**src/rtl/data_access_ctrl_pkg.sv**
```systemverilog
// Shared widths and FSM state encodings for the data access controller.
// Optional statistics counters are enabled with DATA_ACC_STATS_EN.
package data_access_ctrl_pkg;

  localparam int DEF_DATA_WIDTH      = 8;
  localparam int DEF_DATA_ADDR_WIDTH = 4;
  localparam int DEF_CNT_WIDTH       = 16;

  typedef enum logic [2:0] {
    ST_IDLE = 3'd0,
    ST_WR1  = 3'd1,
    ST_WR2  = 3'd2,
    ST_RD1  = 3'd3,
    ST_RD2  = 3'd4,
    ST_RSP  = 3'd5
  } state_t;

endpackage

```
**src/rtl/data_access_ctrl_if.sv**
```systemverilog
// Client request/response and register-file signals of the data access controller.
// Count outputs exist only when DATA_ACC_STATS_EN is defined.
interface data_access_ctrl_if
  import data_access_ctrl_pkg::*;
#(
  parameter int DATA_WIDTH      = DEF_DATA_WIDTH,
  parameter int DATA_ADDR_WIDTH = DEF_DATA_ADDR_WIDTH
`ifdef DATA_ACC_STATS_EN
  ,
  parameter int CNT_WIDTH       = DEF_CNT_WIDTH
`endif
);

  logic                       req_valid;
  logic                       req_ready;
  logic                       req_wr;
  logic [DATA_ADDR_WIDTH-1:0] req_addr;
  logic [DATA_WIDTH-1:0]      req_wdata;
  logic                       rsp_valid;
  logic                       rsp_ready;
  logic [DATA_WIDTH-1:0]      rsp_rdata;
  logic [DATA_WIDTH-1:0]      rf_data_in;
  logic [DATA_ADDR_WIDTH-1:0] rf_address;
  logic                       rf_mode;
  logic [DATA_WIDTH-1:0]      rf_data_out;
`ifdef DATA_ACC_STATS_EN
  logic [CNT_WIDTH-1:0]       wr_count;
  logic [CNT_WIDTH-1:0]       rd_count;
`endif

  // Controller side
  modport slave (
    input  req_valid, req_wr, req_addr, req_wdata, rsp_ready, rf_data_out,
    output req_ready, rsp_valid, rsp_rdata, rf_data_in, rf_address, rf_mode
`ifdef DATA_ACC_STATS_EN
    , output wr_count, rd_count
`endif
  );

  // Client plus register-file side
  modport master (
    output req_valid, req_wr, req_addr, req_wdata, rsp_ready, rf_data_out,
    input  req_ready, rsp_valid, rsp_rdata, rf_data_in, rf_address, rf_mode
`ifdef DATA_ACC_STATS_EN
    , input wr_count, rd_count
`endif
  );

endinterface

```
**src/rtl/data_access_ctrl_sat_counter.sv**
```systemverilog
// Saturating up-counter with asynchronous active-high clear.
// Used for the DATA_ACC_STATS_EN statistics.
module sat_counter #(
  parameter int CNT_WIDTH = 16
) (
  input  logic                 clk,
  input  logic                 rst,
  input  logic                 i_inc,
  output logic [CNT_WIDTH-1:0] o_count
);

  logic [CNT_WIDTH-1:0] r_count;

  always_ff @(posedge clk or posedge rst) begin
    if (rst) begin
      r_count <= '0;
    end else if (i_inc && (r_count != '1)) begin
      r_count <= r_count + 1'b1;
    end
  end

  assign o_count = r_count;

endmodule

```
**src/rtl/data_access_ctrl.sv**
```systemverilog
// Request sequencer in front of the data register file: hides its input registration
// and two-edge write commit. Statistics counters enabled by DATA_ACC_STATS_EN.
module data_access_ctrl
  import data_access_ctrl_pkg::*;
#(
  parameter int DATA_WIDTH      = DEF_DATA_WIDTH,
  parameter int DATA_ADDR_WIDTH = DEF_DATA_ADDR_WIDTH
`ifdef DATA_ACC_STATS_EN
  ,
  parameter int CNT_WIDTH       = DEF_CNT_WIDTH
`endif
) (
  input logic               clk,
  input logic               rst,
  data_access_ctrl_if.slave bus
);

  state_t                     r_state;
  logic [DATA_WIDTH-1:0]      r_rf_data_in;
  logic [DATA_ADDR_WIDTH-1:0] r_rf_address;
  logic                       r_rf_mode;
  logic                       r_rsp_valid;
  logic [DATA_WIDTH-1:0]      r_rsp_rdata;
  logic                       w_req_ready;
  logic                       w_accept;

  assign w_req_ready = (r_state == ST_IDLE) & ~rst;
  assign w_accept    = bus.req_valid & w_req_ready;

  // Address and write data stay put from accept until the register file commits.
  always_ff @(posedge clk or posedge rst) begin
    if (rst) begin
      r_state      <= ST_IDLE;
      r_rf_data_in <= '0;
      r_rf_address <= '0;
      r_rf_mode    <= 1'b0;
      r_rsp_valid  <= 1'b0;
      r_rsp_rdata  <= '0;
    end else begin
      case (r_state)
        ST_IDLE: begin
          if (w_accept) begin
            r_rf_address <= bus.req_addr;
            if (bus.req_wr) begin
              r_rf_data_in <= bus.req_wdata;
              r_rf_mode    <= 1'b1;
              r_state      <= ST_WR1;
            end else begin
              r_state      <= ST_RD1;
            end
          end
        end
        ST_WR1: begin
          r_rf_mode <= 1'b0;
          r_state   <= ST_WR2;
        end
        ST_WR2: r_state <= ST_IDLE;
        ST_RD1: r_state <= ST_RD2;
        ST_RD2: begin
          r_rsp_rdata <= bus.rf_data_out;
          r_rsp_valid <= 1'b1;
          r_state     <= ST_RSP;
        end
        ST_RSP: begin
          if (bus.rsp_ready) begin
            r_rsp_valid <= 1'b0;
            r_state     <= ST_IDLE;
          end
        end
        default: begin
          r_rf_mode   <= 1'b0;
          r_rsp_valid <= 1'b0;
          r_state     <= ST_IDLE;
        end
      endcase
    end
  end

  assign bus.req_ready  = w_req_ready;
  assign bus.rsp_valid  = r_rsp_valid;
  assign bus.rsp_rdata  = r_rsp_rdata;
  assign bus.rf_data_in = r_rf_data_in;
  assign bus.rf_address = r_rf_address;
  assign bus.rf_mode    = r_rf_mode;

`ifdef DATA_ACC_STATS_EN
  logic w_wr_done;
  logic w_rd_done;

  assign w_wr_done = (r_state == ST_WR2);
  assign w_rd_done = (r_state == ST_RSP) & bus.rsp_ready;

  sat_counter #(.CNT_WIDTH(CNT_WIDTH)) u_wr_counter (
    .clk     (clk),
    .rst     (rst),
    .i_inc   (w_wr_done),
    .o_count (bus.wr_count)
  );

  sat_counter #(.CNT_WIDTH(CNT_WIDTH)) u_rd_counter (
    .clk     (clk),
    .rst     (rst),
    .i_inc   (w_rd_done),
    .o_count (bus.rd_count)
  );
`endif

endmodule

```
**src/flat_wrapper.sv**
```systemverilog
// flat-port wrapper written by rule: the top's interface ports become plain ports
module data_access_ctrl_flat import data_access_ctrl_pkg::*;
#(
  parameter int DATA_WIDTH      = DEF_DATA_WIDTH,
  parameter int DATA_ADDR_WIDTH = DEF_DATA_ADDR_WIDTH

)
  (clk, rst, bus_req_valid, bus_req_wr, bus_req_addr, bus_req_wdata, bus_rsp_ready, bus_rf_data_out, bus_req_ready, bus_rsp_valid, bus_rsp_rdata, bus_rf_data_in, bus_rf_address, bus_rf_mode);
  data_access_ctrl_if #(.DATA_WIDTH(DATA_WIDTH), .DATA_ADDR_WIDTH(DATA_ADDR_WIDTH)) bus_i ();
  input logic clk;
  input logic rst;
  input wire logic [$bits(bus_i.req_valid)-1:0] bus_req_valid;
  input wire logic [$bits(bus_i.req_wr)-1:0] bus_req_wr;
  input wire logic [$bits(bus_i.req_addr)-1:0] bus_req_addr;
  input wire logic [$bits(bus_i.req_wdata)-1:0] bus_req_wdata;
  input wire logic [$bits(bus_i.rsp_ready)-1:0] bus_rsp_ready;
  input wire logic [$bits(bus_i.rf_data_out)-1:0] bus_rf_data_out;
  output wire logic [$bits(bus_i.req_ready)-1:0] bus_req_ready;
  output wire logic [$bits(bus_i.rsp_valid)-1:0] bus_rsp_valid;
  output wire logic [$bits(bus_i.rsp_rdata)-1:0] bus_rsp_rdata;
  output wire logic [$bits(bus_i.rf_data_in)-1:0] bus_rf_data_in;
  output wire logic [$bits(bus_i.rf_address)-1:0] bus_rf_address;
  output wire logic [$bits(bus_i.rf_mode)-1:0] bus_rf_mode;
  assign bus_i.req_valid = bus_req_valid;
  assign bus_i.req_wr = bus_req_wr;
  assign bus_i.req_addr = bus_req_addr;
  assign bus_i.req_wdata = bus_req_wdata;
  assign bus_i.rsp_ready = bus_rsp_ready;
  assign bus_i.rf_data_out = bus_rf_data_out;
  assign bus_req_ready = bus_i.req_ready;
  assign bus_rsp_valid = bus_i.rsp_valid;
  assign bus_rsp_rdata = bus_i.rsp_rdata;
  assign bus_rf_data_in = bus_i.rf_data_in;
  assign bus_rf_address = bus_i.rf_address;
  assign bus_rf_mode = bus_i.rf_mode;
  data_access_ctrl #(.DATA_WIDTH(DATA_WIDTH), .DATA_ADDR_WIDTH(DATA_ADDR_WIDTH)) u_core (.clk(clk), .rst(rst), .bus(bus_i));
endmodule
```
**config.mk**
```make
export PLATFORM = asap7
export DESIGN_NAME = data_access_ctrl_flat
export DESIGN_NICKNAME = d
export VERILOG_FILES = /design/src/rtl/data_access_ctrl_pkg.sv /design/src/rtl/data_access_ctrl_if.sv /design/src/rtl/data_access_ctrl_sat_counter.sv /design/src/rtl/data_access_ctrl.sv /design/src/flat_wrapper.sv
export SDC_FILE = /design/constraint.sdc
export NUM_CORES = 1
export LEC_CHECK = 0
export BUFFER_PORTS_ARGS = -buffer_cell BUFx4_ASAP7_75t_R
export CELL_PAD_IN_SITES_DETAIL_PLACEMENT = 1
export CELL_PAD_IN_SITES_GLOBAL_PLACEMENT = 2
export CORE_ASPECT_RATIO = 1.2
export CORE_MARGIN = 1
export CORE_UTILIZATION = 30
export CORNER = BC
export CTS_CLUSTER_SIZE = 40
export DETAILED_ROUTE_END_ITERATION = 12
export PLACE_DENSITY_LB_ADDON = 0.1
export SLEW_MARGIN = 5
export SYNTH_ARGS = -nofsm -noshare
export SYNTH_HDL_FRONTEND = slang
export SYNTH_SLANG_ARGS = --single-unit
```
**constraint.sdc**
```tcl
# times in ps, capacitances in fF
create_clock -name clk -period 155 [get_ports clk]
set_input_delay 15.5 -clock clk [delete_from_list [all_inputs] [get_ports clk]]
set_output_delay 15.5 -clock clk [all_outputs]
set_load 2 [all_outputs]
```
Yosys cells after proc, flatten, opt, wreduce, memory -nomap -nowiden
Cells that the tools add are included.
{"block": "word_totals", "elab_cells": 36, "register_bits": 25, "input_bits": 25}
{"block": "classes", "n_reduce_logical": 8, "bitwise_logic": 5, "n_mux": 9, "eq_ne": 8}
{"cell": "$pmux W3 S5", "count": 1}
{"cell": "$reduce_or A4 Y1", "count": 2}
{"cell": "$eq A3 B2 Y1 const B", "count": 2}
{"cell": "$eq A3 B3 Y1 const B", "count": 2}
{"cell": "$mux W3", "count": 2}
{"cell": "$reduce_and A2 Y1", "count": 3}
{"cell": "$reduce_and A3 Y1", "count": 2}
{"cell": "$ne A2 B2 Y1 const B", "count": 2}
{"cell": "$eq A3 B1 Y1 const B", "count": 1}
{"cell": "$logic_not A3 Y1", "count": 1}
{"cell": "$mux W1", "count": 3}
{"cell": "$not A1 Y1", "count": 3}
{"cell": "$pmux W1 S3", "count": 1}
{"cell": "$and A1 B1 Y1", "count": 2}
{"cell": "$mux W2", "count": 1}
{"cell": "$ne A2 B1 Y1 const B", "count": 1}
{"cell": "$pmux W1 S2", "count": 1}

Depth between registers and ports, before layout
Gate-level depths: netlist of the first run.
{"block": "logic_depth", "ltp_word": 5, "ltp_mapped": 5, "ltp_nobuf": 3}

Worst setup path after synthesis of the first run
No wires, ideal clock.
{"block": "synth_path", "kind": "reg2reg", "from": "register u_core.r_state[1]", "to": "register u_core.r_rf_data_in[0], in the netlist u_core.bus.rf_data_in[0]", "path_stages_with_launch": 4, "path_buffers": 0, "path_slack_ps": 9.3, "arrival_ps": 131.0, "t_required_ps": 140.3, "cell_sequence": "DFFASRHQNx1 -> AND2x4 -> AND5x2 -> OA21x2"}
{"block": "synth_via", "elab_chain_len": 4}
{"item": "start: declaration", "line": "data_access_ctrl.sv:18", "source": "state_t r_state;"}
{"item": "start signal: assignment", "line": "data_access_ctrl.sv:33", "source": "r_state <= ST_IDLE;"}
{"item": "start signal: assignment", "line": "data_access_ctrl.sv:47", "source": "r_state <= ST_WR1;"}
{"item": "start signal: assignment", "line": "data_access_ctrl.sv:49", "source": "r_state <= ST_RD1;"}
{"item": "$logic_not A3 Y1 (*)", "line": "data_access_ctrl.sv:27, data_access_ctrl.sv:40"}
{"item": "$and A1 B1 Y1", "line": "data_access_ctrl.sv:27", "source": "assign w_req_ready = (r_state == ST_IDLE) & ~rst;"}
{"item": "$and A1 B1 Y1", "line": "data_access_ctrl.sv:28", "source": "assign w_accept = bus.req_valid & w_req_ready;"}
{"item": "$reduce_and A3 Y1 (no line) (*)"}
{"item": "end signal: assignment", "line": "data_access_ctrl.sv:45", "source": "r_rf_data_in <= bus.req_wdata;"}
{"item": "end: declaration", "line": "data_access_ctrl.sv:19", "source": "logic [DATA_WIDTH-1:0] r_rf_data_in;"}
Every way passes the cells marked *; elsewhere a longest branch is shown, timed or not.
A chain may end at the register's enable or synchronous reset.

Worst setup path in the final report of the first run
{"block": "layout_path", "from": "register u_core.r_state[2]", "to": "output bus_req_ready"}
{"block": "layout_via", "elab_chain_len": 2}
{"item": "$logic_not A3 Y1", "line": "data_access_ctrl.sv:27"}
{"item": "$and A1 B1 Y1", "line": "data_access_ctrl.sv:27"}
{"item": "end: declaration", "line": "flat_wrapper.sv:18", "source": "output wire logic [$bits(bus_i.req_ready)-1:0] bus_req_ready;"}
No other way between the ends.

==> results.json, run 1 <==
{
  "ys_seq_area_share_pct": 52.3,
  "total_power_w": 0.00136,
  "layout_commonest_cell": "BUFx4",
  "drtPass1Iterations": 2,
  "wl_um": 416,
  "status": "finished clean",
  "maxCapViolations": 0,
  "rows": 31,
  "p_leak_nw": 13.8,
  "hpwl_um": 338,
  "holdWs_ps": 2.28,
  "synth_cell_types": 23,
  "max_freq_mhz": 6520,
  "placed_cell_area_sq_um": 26.0,
  "remaining_drc_errors": 0,
  "worstSetupEndpointType": "output pin",
  "synth_area_sq_um": 18.1,
  "skew_ps": 2.72,
  "core_sq_um": 58.8,
  "wl_m4_um": 34,
  "drt_iter0_markers": 40,
  "die_x_um": 9.10,
  "drive_gt1_share_pct": 41.6,
  "clockRootBuffer": "BUFx2",
  "grt_pass1_vias": 1533,
  "htree_levels": 1,
  "wl_m2_um": 140,
  "clk_path_buf_depth": 2,
  "grt_overflow": 0,
  "grt.total_usage_pct": 5.70,
  "cts_sinks": 25,
  "die_height_um": 10.5,
  "via_count": 1431,
  "initial_core_util_pct": 30.9,
  "ys_seq_elements": 25,
  "final_cell_mix": "BUFx4 (46), INVx1 (35), DFFASRHQNx1 (25), TIEHIx1 (25), OA21x2 (14)",
  "critPathArrivalTime_ps": 138,
  "syn2layout_area_growth_pct": 48.5,
  "gp_congestion": 0.503,
  "wl_m3_um": 219,
  "synth.avg_cell_area_sq_um": 0.144,
  "ioPinCount": 48,
  "rsz0062_at_grt": "true",
  "via_per_inst": 5.28,
  "drtAntennaViolNets": 0,
  "die-area_sq_um": 95.7,
  "tightest_slew_ps": 67.1,
  "routedWlPerCell_um": 1.54,
  "synth_warnings": 1,
  "hold_viol_final": 0,
  "clk_pin_slew_ps": 30,
  "worstPathMaxFanout": 2,
  "fin_crit_sh_pct": 99.0,
  "fillers": 417,
  "crit_required_ps": 140,
  "r2r_slack_ps": 3,
  "num_antenna_cells": 0,
  "max-slew-margin-rel_pct": 79.0,
  "r2r_start": "u_core.r_state[2]$_DFFE_PP0P_",
  "r2r_end": "u_core.bus.rf_data_in[1]$_DFFE_PP0P_",
  "critPathKind": "flop to output pin",
  "syn_inst": 126,
  "layout.nets": 235,
  "io_buffers": 47,
  "final_area_sq_um": 26.9,
  "cts_tree": "done",
  "hold_class": "primary input to asynchronous set/reset pin",
  "grt_pass1_wl_um": 681,
  "cts-buffers-inserted": 3,
  "worstSetupStartpointType": "flop",
  "reg2reg_depth": 4,
  "peakVddDrop_v": 0.00679,
  "fin_crit_ps": 153,
  "p_per_area_nw_per_um2": 50700,
  "setup_viol": 0,
  "clk_latency_ps": 36,
  "grt_max_degree": 14,
  "slew_violations": 0
}
## per-layer routing
metal / share of wire (%) / vias up / track usage (%)
M1: - / 566 / -
M2: 34 / 768 / 10.9
M3: 53 / 67 / 12.3
M4: 8.2 / 30 / 2.10
M5: 5.0 / 0 / 2.39
M6: 0 / 0 / 0
M7: 0 / - / 0
## cells in the mapped netlist, drive strengths merged
master,number,area (sq um)
OAI22,1,0.146
OA21,14,1.43
AND5,1,0.292
AND4,9,0.933
OR3,1,0.0875
DFFASRHQN,25,9.48
OR5,12,1.40
AND3,2,0.175
AO32,1,0.131
AO22,1,0.131
OR2,1,0.0875
BUF,7,0.612
TIEHI,1,0.0437
NAND2,2,0.233
AND2,1,0.146
AOI21,9,1.05
AO21,2,0.175
INV,36,1.59
## state kept, by name (all words and copies together), names as in the netlist
name	cells
u_core.bus.rsp_valid	1
u_core.r_state	3
u_core.bus.rf_data_in	8
u_core.bus.rf_address	4
u_core.bus.rf_mode	1
u_core.bus.rsp_rdata	8
## worst max-delay path, stage by stage, from the launching register on
cell         delay [ps]
DFFASRHQNx1          52
AND2x4               17
AND3x1               19
BUFx4f               14
## where the power goes
part           internal, W  switching, W  leakage, nW
Combinational     0.000423      0.000355         10.6
Sequential        0.000419     0.0000618         3.03
Clock            0.0000347     0.0000718        0.174
## area by class of cell
type	count	area [sq um]	area share, %
tie cells	25	1.09	4.06
multi-input cells	57	6.42	23.8
well taps	62	1.81	6.71
inverters	36	1.59	5.90
clock buffers	4	0.292	1.08
repair buffers	62	6.25	23.2
flip-flops and latches	25	9.48	35.2
## through the flow
step                std cells  utilization (%)  setup slack, ps  setup TNS, ps
global placement          260             44.2             12.6              0
CTS                       271             45.8             1.25              0
floorplan                 150                -             9.31              0
global route              271             45.8            -2.64          -2.64
finish                    271             45.8             1.54              0
detailed placement        260             44.2             11.0              0
## worst max-delay path by stage
stage                                        startpoint                                   end  slack, ps  cells past startpoint
after global routing      u_core.r_state[2]$_DFFE_PP0P_                         bus_req_ready         -3                      3
after global placement    u_core.r_state[0]$_DFFE_PP0P_   u_core.bus.rsp_rdata[4]$_DFFE_PP0P_         13                      3
after floorplan           u_core.r_state[1]$_DFFE_PP0P_  u_core.bus.rf_data_in[0]$_DFFE_PP0P_          9                      3
final                     u_core.r_state[2]$_DFFE_PP0P_                         bus_req_ready          2                      3
after detailed placement  u_core.r_state[0]$_DFFE_PP0P_   u_core.bus.rsp_rdata[3]$_DFFE_PP0P_         11                      3
after CTS                 u_core.r_state[2]$_DFFE_PP0P_                         bus_req_ready          1                      3
## cells by family (layout without fill, tap and decap cells)
kind of cell | Yosys count | in the layout | synth area share, %
flops | 25 | 25 | 52.3
simple gates | 29 | 29 | 18.5
buf+inv | 43 | 102 | 12.1
compound gates | 28 | 28 | 16.9
other cells | 1 | 25 | 0.241
## timing repair
item                                    CTS  global route
endpoints found under the hold margin     7             0
setup buffers                             4             0
hold buffers                              3             0
pin swaps                                 1             0
resized for setup                         1             0
endpoints found under the setup margin    1             1
Power figures use the tool's default switching activity.
==> inputs of run 2 (changes only) <==
--- a/config.mk
+++ b/config.mk
@@ -5,6 +5,7 @@
 export SDC_FILE = /design/constraint.sdc
 export NUM_CORES = 1
 export LEC_CHECK = 0
+export ABC_AREA = 1
 export BUFFER_PORTS_ARGS = -buffer_cell BUFx4_ASAP7_75t_R
 export CELL_PAD_IN_SITES_DETAIL_PLACEMENT = 1
 export CELL_PAD_IN_SITES_GLOBAL_PLACEMENT = 2
@@ -15,6 +16,7 @@
 export CTS_CLUSTER_SIZE = 40
 export DETAILED_ROUTE_END_ITERATION = 12
 export PLACE_DENSITY_LB_ADDON = 0.1
+export RECOVER_POWER = 50
 export SLEW_MARGIN = 5
 export SYNTH_ARGS = -nofsm -noshare
 export SYNTH_HDL_FRONTEND = slang
==> results.json, run 2 <==
{
  "violations": "setup timing",
  "die-area_sq_um": 102,
  "drtPass1Iterations": 2,
  "drt_iter0_markers": 15,
  "rsz0062_at_grt": "true",
  "post-route-util_pct": 49.8,
  "grt_pass1_wl_um": 722,
  "clk_latency_ps": 36,
  "maxCapViolations": 0,
  "syn_inst": 131,
  "cts_sinks": 25,
  "via_count": 1487,
  "pre_cts_ws_ps": -0.443,
  "synth_cell_types": 22,
  "async_flop_share_pct": 100,
  "timing.final.ws_setup_ps": -18.3,
  "worstPathMaxFanout": 2,
  "slew_violations": 0,
  "switching_share_pct": 38.2,
  "fin_setup_tns_ps": -94.8,
  "via_per_inst": 4.94,
  "num_antenna_cells": 0,
  "core_sq_um": 63.5,
  "placed_cell_area_sq_um": 28.3,
  "max_freq_mhz": 5770,
  "worstSetupEndpointType": "output pin",
  "synth.largest_area_cell": "DFFASRHQNx1",
  "synth.avg_cell_area_sq_um": 0.150,
  "clk_path_buf_depth": 2,
  "remaining_drc_errors": 0,
  "io_buffers": 47,
  "yosysTopAreaCellShare_pct": 48.3,
  "grt.total_usage_pct": 5.46,
  "peakVddDrop_v": 0.00681,
  "crit_required_ps": 140,
  "setup_viol": 13,
  "p_int_w": 0.000881,
  "critPathArrivalTime_ps": 158,
  "final_cell_mix": "BUFx4 (46), INVx1 (29), DFFASRHQNx1 (25), TIEHIx1 (25), BUFx2 (18)",
  "wl_um": 435,
  "critPathKind": "flop to output pin",
  "drtAntennaViolNets": 0,
  "hpwl_um": 335,
  "rows": 32,
  "grt_max_degree": 14,
  "hold_class": "primary input to flop",
  "pwr-share-comb_pct": 60.7,
  "routedWlPerCell_um": 1.45,
  "clk_pin_slew_ps": 30,
  "initial_core_util_pct": 30.9,
  "max-slew-margin-rel_pct": 85.1,
  "hold_viol_final": 0,
  "r2r_slack_ps": -9,
  "htree_levels": 1,
  "seq_power_share_pct": 31.8,
  "synth.top_cells.by_area": "DFFASRHQNx1 (48%), OAI21x1 (7.7%), INVx1 (6.9%)",
  "holdWs_ps": 3.43,
  "layout_commonest_cell": "BUFx4",
  "final_area_sq_um": 31.6,
  "worstSetupStartpointType": "flop",
  "gp_congestion": 0.498,
  "cts_tree": "done",
  "synth_area_sq_um": 19.6,
  "synth_warnings": 1,
  "yosysMostFrequentCell": "INVx1",
  "grt_overflow": 0,
  "p_leak_nw": 16.5,
  "fin_crit_ps": 173,
  "die_x_um": 9.38,
  "status": "finished, violations left",
  "p_per_area_nw_per_um2": 45100,
  "tightest_slew_ps": 47.6,
  "ys_seq_elements": 25,
  "ioPinCount": 48,
  "clockRootBuffer": "BUFx2",
  "synth_common_cells": "INVx1 (31), DFFASRHQNx1 (25), OAI21x1 (13)",
  "syn2layout_area_growth_pct": 61.1,
  "cts-buffers-inserted": 3,
  "die_height_um": 10.9,
  "ys.flop_type": "DFFASRHQNx1",
  "fin_crit_sh_pct": 112,
  "clkPwrFrac_pct": 7.5,
  "grt_pass1_vias": 1632,
  "skew_ps": 3.18,
  "fillers": 451,
  "drive_gt1_share_pct": 46.8,
  "layout.nets": 263,
  "p_switching_w": 0.000545,
  "ys_seq_area_share_pct": 48.3
}
==> run 2: changes by cell type after synthesis, sizes merged, moves of 2 or more <==
cell   delta
AND3      +8
AND4      -9
AO21      +8
AOI21     -8
BUF       -3
INV       -4
NAND2    +14
NAND3    +10
NOR2      +5
NOR3      +2
OA21     -13
OAI21    +13
OR5      -12
==> run 2: power by group through the flow <==
stage / logic (W) / registers (W) / clock network, W
floorplan: 0.000448 / 0.000471 / 0
global placement: 0.000749 / 0.000464 / 0
detailed placement: 0.000756 / 0.000466 / 0
CTS: 0.000849 / 0.000455 / 0.000110
global route: 0.000903 / 0.000461 / 0.000116
finish: 0.000866 / 0.000453 / 0.000107
==> run 2: final timing paths <==
path | depth (start not counted) | startpoint | endpoint
min in group asynchronous | 3 | rst | u_core.bus.rf_data_in[4]$_DFFE_PP0P_
setup reg to reg | 6 | u_core.r_state[1]$_DFFE_PP0P_ | u_core.bus.rf_data_in[1]$_DFFE_PP0P_
max in group asynchronous | 3 | rst | u_core.bus.rsp_rdata[2]$_DFFE_PP0P_
hold / removal | 3 | bus_rf_data_out[1] | u_core.bus.rsp_rdata[1]$_DFFE_PP0P_
setup / recovery | 5 | u_core.r_state[0]$_DFFE_PP0P_ | bus_req_ready
hold reg to reg | 1 | u_core.bus.rf_address[3]$_DFFE_PP0P_ | u_core.bus.rf_address[3]$_DFFE_PP0P_
==> run 2: stage by stage <==
| step | std cells | total power (W) |
|---|---|---|
| 3_3_place_gp | 275 | 0.00121 |
| 5_1_grt | 301 | 0.00148 |
| 3_5_place_dp | 275 | 0.00122 |
| 4_1_cts | 299 | 0.00141 |
| 2_1_floorplan | 155 | 0.000920 |
| 6_report | 301 | 0.00143 |
==> run 2: cell type report <==
type                    count  area [sq um]  share of cell area [%]
clock buffers               4         0.292                   0.923
inverters                  32          1.46                    4.61
multi-input cells          69          9.39                    29.7
flip-flops and latches     25          9.48                    30.0
well taps                  64          1.87                    5.91
tie cells                  25          1.09                    3.46
repair buffers             82          8.02                    25.4
==> run 2: cell families after synthesis <==
group           Yosys count  share of synthesized area, %
buf+inv                  36                          9.96
other cells               1                         0.223
compound gates           26                          13.9
flops                    25                          48.3
simple gates             43                          27.6
==> run 2: critical path, cell delays in order, from the launching register on <==
cell and delay, ps:
DFFASRHQNx1 53, BUFx6f 18, NAND3x2 12, BUFx3 15
NOR2x1 8, BUFx4f 15
==> run 2: layer usage <==
metal	vias up	routed length [um]	share of wire, %	track usage, %
M6	0	0	0	0
M4	21	30	6.9	2.05
M1	580	-	-	-
M3	79	230	53	12.4
M2	807	152	35	9.84
M5	0	20	4.6	2.04
M7	-	0	0	0
==> run 2: what timing repair did <==
item                                    in CTS  in global routing
endpoints found under the setup margin      13                 25
gates resized for setup                     10                  5
pin swaps                                   10                  4
setup buffers                                8                  3
hold buffers                                12                  0
endpoints found under the hold margin       12                  0
==> inputs of run 3 (changes only) <==
--- a/config.mk
+++ b/config.mk
@@ -15,7 +15,7 @@
 export CORNER = BC
 export CTS_CLUSTER_SIZE = 40
 export DETAILED_ROUTE_END_ITERATION = 12
-export PLACE_DENSITY_LB_ADDON = 0.1
+export PLACE_DENSITY = 0.76
 export RECOVER_POWER = 50
 export SLEW_MARGIN = 5
 export SYNTH_ARGS = -nofsm -noshare
==> results.json, run 3 (synthesized netlist as in run 2, its figures left out) <==
{
  "fin_crit_ps": 163,
  "critical_path.cell_chain": "BUFx6f, NAND3x2, NOR2x1, BUFx4f",
  "slew_violations": 0,
  "htree_levels": 1,
  "fin_setup_tns_ps": -72.1,
  "crit_required_ps": 140,
  "initial_core_util_pct": 30.9,
  "drive_gt1_share_pct": 43.9,
  "clk_pin_slew_ps": 30,
  "clk_path_buf_depth": 2,
  "peakVddDrop_v": 0.00599,
  "syn2layout_area_growth_pct": 57.7,
  "min_from": "bus_rf_data_out[5]",
  "r2r_end": "u_core.bus.rf_data_in[7]$_DFFE_PP0P_",
  "hold_class": "primary input to flop",
  "die_x_um": 9.38,
  "p_per_area_nw_per_um2": 46400,
  "path_buf_inv": 2,
  "routedWlPerCell_um": 1.47,
  "critPathKind": "flop to output pin",
  "drtAntennaViolNets": 0,
  "maxCapViolations": 0,
  "r2r_slack_ps": -6,
  "grt_pass1_wl_um": 736,
  "critPathArrivalTime_ps": 148,
  "reg2reg_depth": 7,
  "drtPass1Iterations": 2,
  "ioPinCount": 48,
  "holdPathStages": 3,
  "wl_um": 446,
  "fin_crit_sh_pct": 105,
  "via_count": 1532,
  "die-area_sq_um": 102,
  "hpwl_um": 346,
  "remaining_drc_errors": 0,
  "via_per_inst": 5.06,
  "r2r_start": "u_core.r_state[1]$_DFFE_PP0P_",
  "final_cell_mix": "BUFx4 (46), INVx1 (28), DFFASRHQNx1 (25), TIEHIx1 (25), BUFx2 (20)",
  "io_buffers": 47,
  "hold_viol_final": 0,
  "crit_family": "flip-flops",
  "grt_overflow": 0,
  "worstSetupEndpointType": "output pin",
  "max-slew-margin-rel_pct": 86.0,
  "final_cells": 303,
  "core_sq_um": 63.5,
  "drt_iter0_markers": 18,
  "p_int_w": 0.000897,
  "cts_tree": "done",
  "setup_viol": 19,
  "max_stage_delay_ps": 52,
  "gp_congestion": 0.545,
  "p_leak_nw": 15.8,
  "clkPwrFrac_pct": 10.1,
  "rsz0062_at_grt": "true",
  "grt.total_usage_pct": 5.56,
  "status": "finished, violations left",
  "p_switching_w": 0.000539,
  "grt_max_degree": 15,
  "rows": 32,
  "layout.nets": 265,
  "die_height_um": 10.9,
  "cts-buffers-inserted": 3,
  "timing.final.ws_setup_ps": -8.31,
  "max_freq_mhz": 6120,
  "post-route-util_pct": 48.7,
  "violations": "setup timing",
  "worstPathMaxFanout": 3,
  "layout_commonest_cell": "BUFx4",
  "pwr-share-comb_pct": 58.2,
  "holdPathEnd": "u_core.bus.rsp_rdata[5]$_DFFE_PP0P_",
  "switching_share_pct": 37.5,
  "crit_slowest_cell": "DFFASRHQNx1",
  "worstSetupStartpointType": "flop",
  "cts_sinks": 25,
  "num_antenna_cells": 0,
  "clockRootBuffer": "BUFx2",
  "seq_power_share_pct": 31.7,
  "clk_latency_ps": 37,
  "skew_ps": 2.58,
  "tightest_slew_ps": 45.0,
  "placed_cells": 273,
  "grt_pass1_vias": 1630
}
## run 3: cell types whose count changed in the layout (fill, tap and decap cells not counted), sizes merged
cell | before | now
BUF | 86 | 87
NAND2 | 16 | 17
## run 3: area by class of cell
cell class                      instances  area (sq um)
Tie cell                               25          1.09
Timing Repair Buffer                   83          8.06
Clock buffer                            4         0.452
Tap cell                               64          1.87
Inverter                               32          1.47
Multi-Input combinational cell         70          8.50
Sequential cell                        25          9.48
Fill cell                             456          32.5
## run 3: how the worst max path moves through the flow
| stage | depth (start not counted) | slack [ps] | start | to |
|---|---|---|---|---|
| after floorplan | 6 | -4 | u_core.r_state[1]$_DFFE_PP0P_ | u_core.r_state[1]$_DFFE_PP0P_ |
| after global placement | 5 | -5 | u_core.r_state[2]$_DFFE_PP0P_ | u_core.bus.rf_data_in[1]$_DFFE_PP0P_ |
| after detailed placement | 5 | -8 | u_core.r_state[2]$_DFFE_PP0P_ | u_core.bus.rf_data_in[3]$_DFFE_PP0P_ |
| after CTS | 4 | -10 | u_core.r_state[1]$_DFFE_PP0P_ | bus_req_ready |
| after global routing | 4 | -13 | u_core.r_state[1]$_DFFE_PP0P_ | bus_req_ready |
| final | 4 | -8 | u_core.r_state[1]$_DFFE_PP0P_ | bus_req_ready |
## run 3: worst reg2reg max path, stage by stage, from the launching register on
cell and delay (ps):
DFFASRHQNx1 51, BUFx6f 17, NAND3x2 11, BUFx6f 17, NOR3x2 13, BUFx6f 22, NAND3x2 8, NAND2x1 10
## run 3: through the flow
stage	cell area (sq um)	setup WS, ps	total power, W	hold WS [ps]
final	30.9	-8.31	0.00144	2.12
after detailed placement	28.1	-7.91	0.00121	35.8
after global placement	28.1	-4.52	0.00120	35.5
after floorplan	20.9	-4.46	0.000920	16.1
after global routing	30.9	-13.4	0.00149	0.188
after CTS	30.2	-10.5	0.00142	1.12
## run 3: per-layer routing
metal / vias to the layer above / routed length, um / track usage, %
M7: - / 0 / 0
M5: 0 / 17 / 2.04
M4: 18 / 40 / 2.78
M2: 848 / 161 / 10.7
M3: 73 / 226 / 11.6
M6: 0 / 0 / 0
M1: 593 / - / -
## run 3: power by group through the flow
stage	registers, W	logic (W)	clock network, W
floorplan	0.000471	0.000448	0
global placement	0.000466	0.000735	0
detailed placement	0.000469	0.000741	0
CTS	0.000457	0.000810	0.000148
global route	0.000462	0.000875	0.000154
finish	0.000455	0.000836	0.000145
## run 3: timing repair
action / CTS / global route
gates cloned: 1 / 1
endpoints found under the hold margin: 12 / 3
hold buffers: 12 / 3
endpoints found under the setup margin: 22 / 25
gates resized for setup: 4 / 6
pin swaps: 4 / 5
setup buffers: 6 / 3
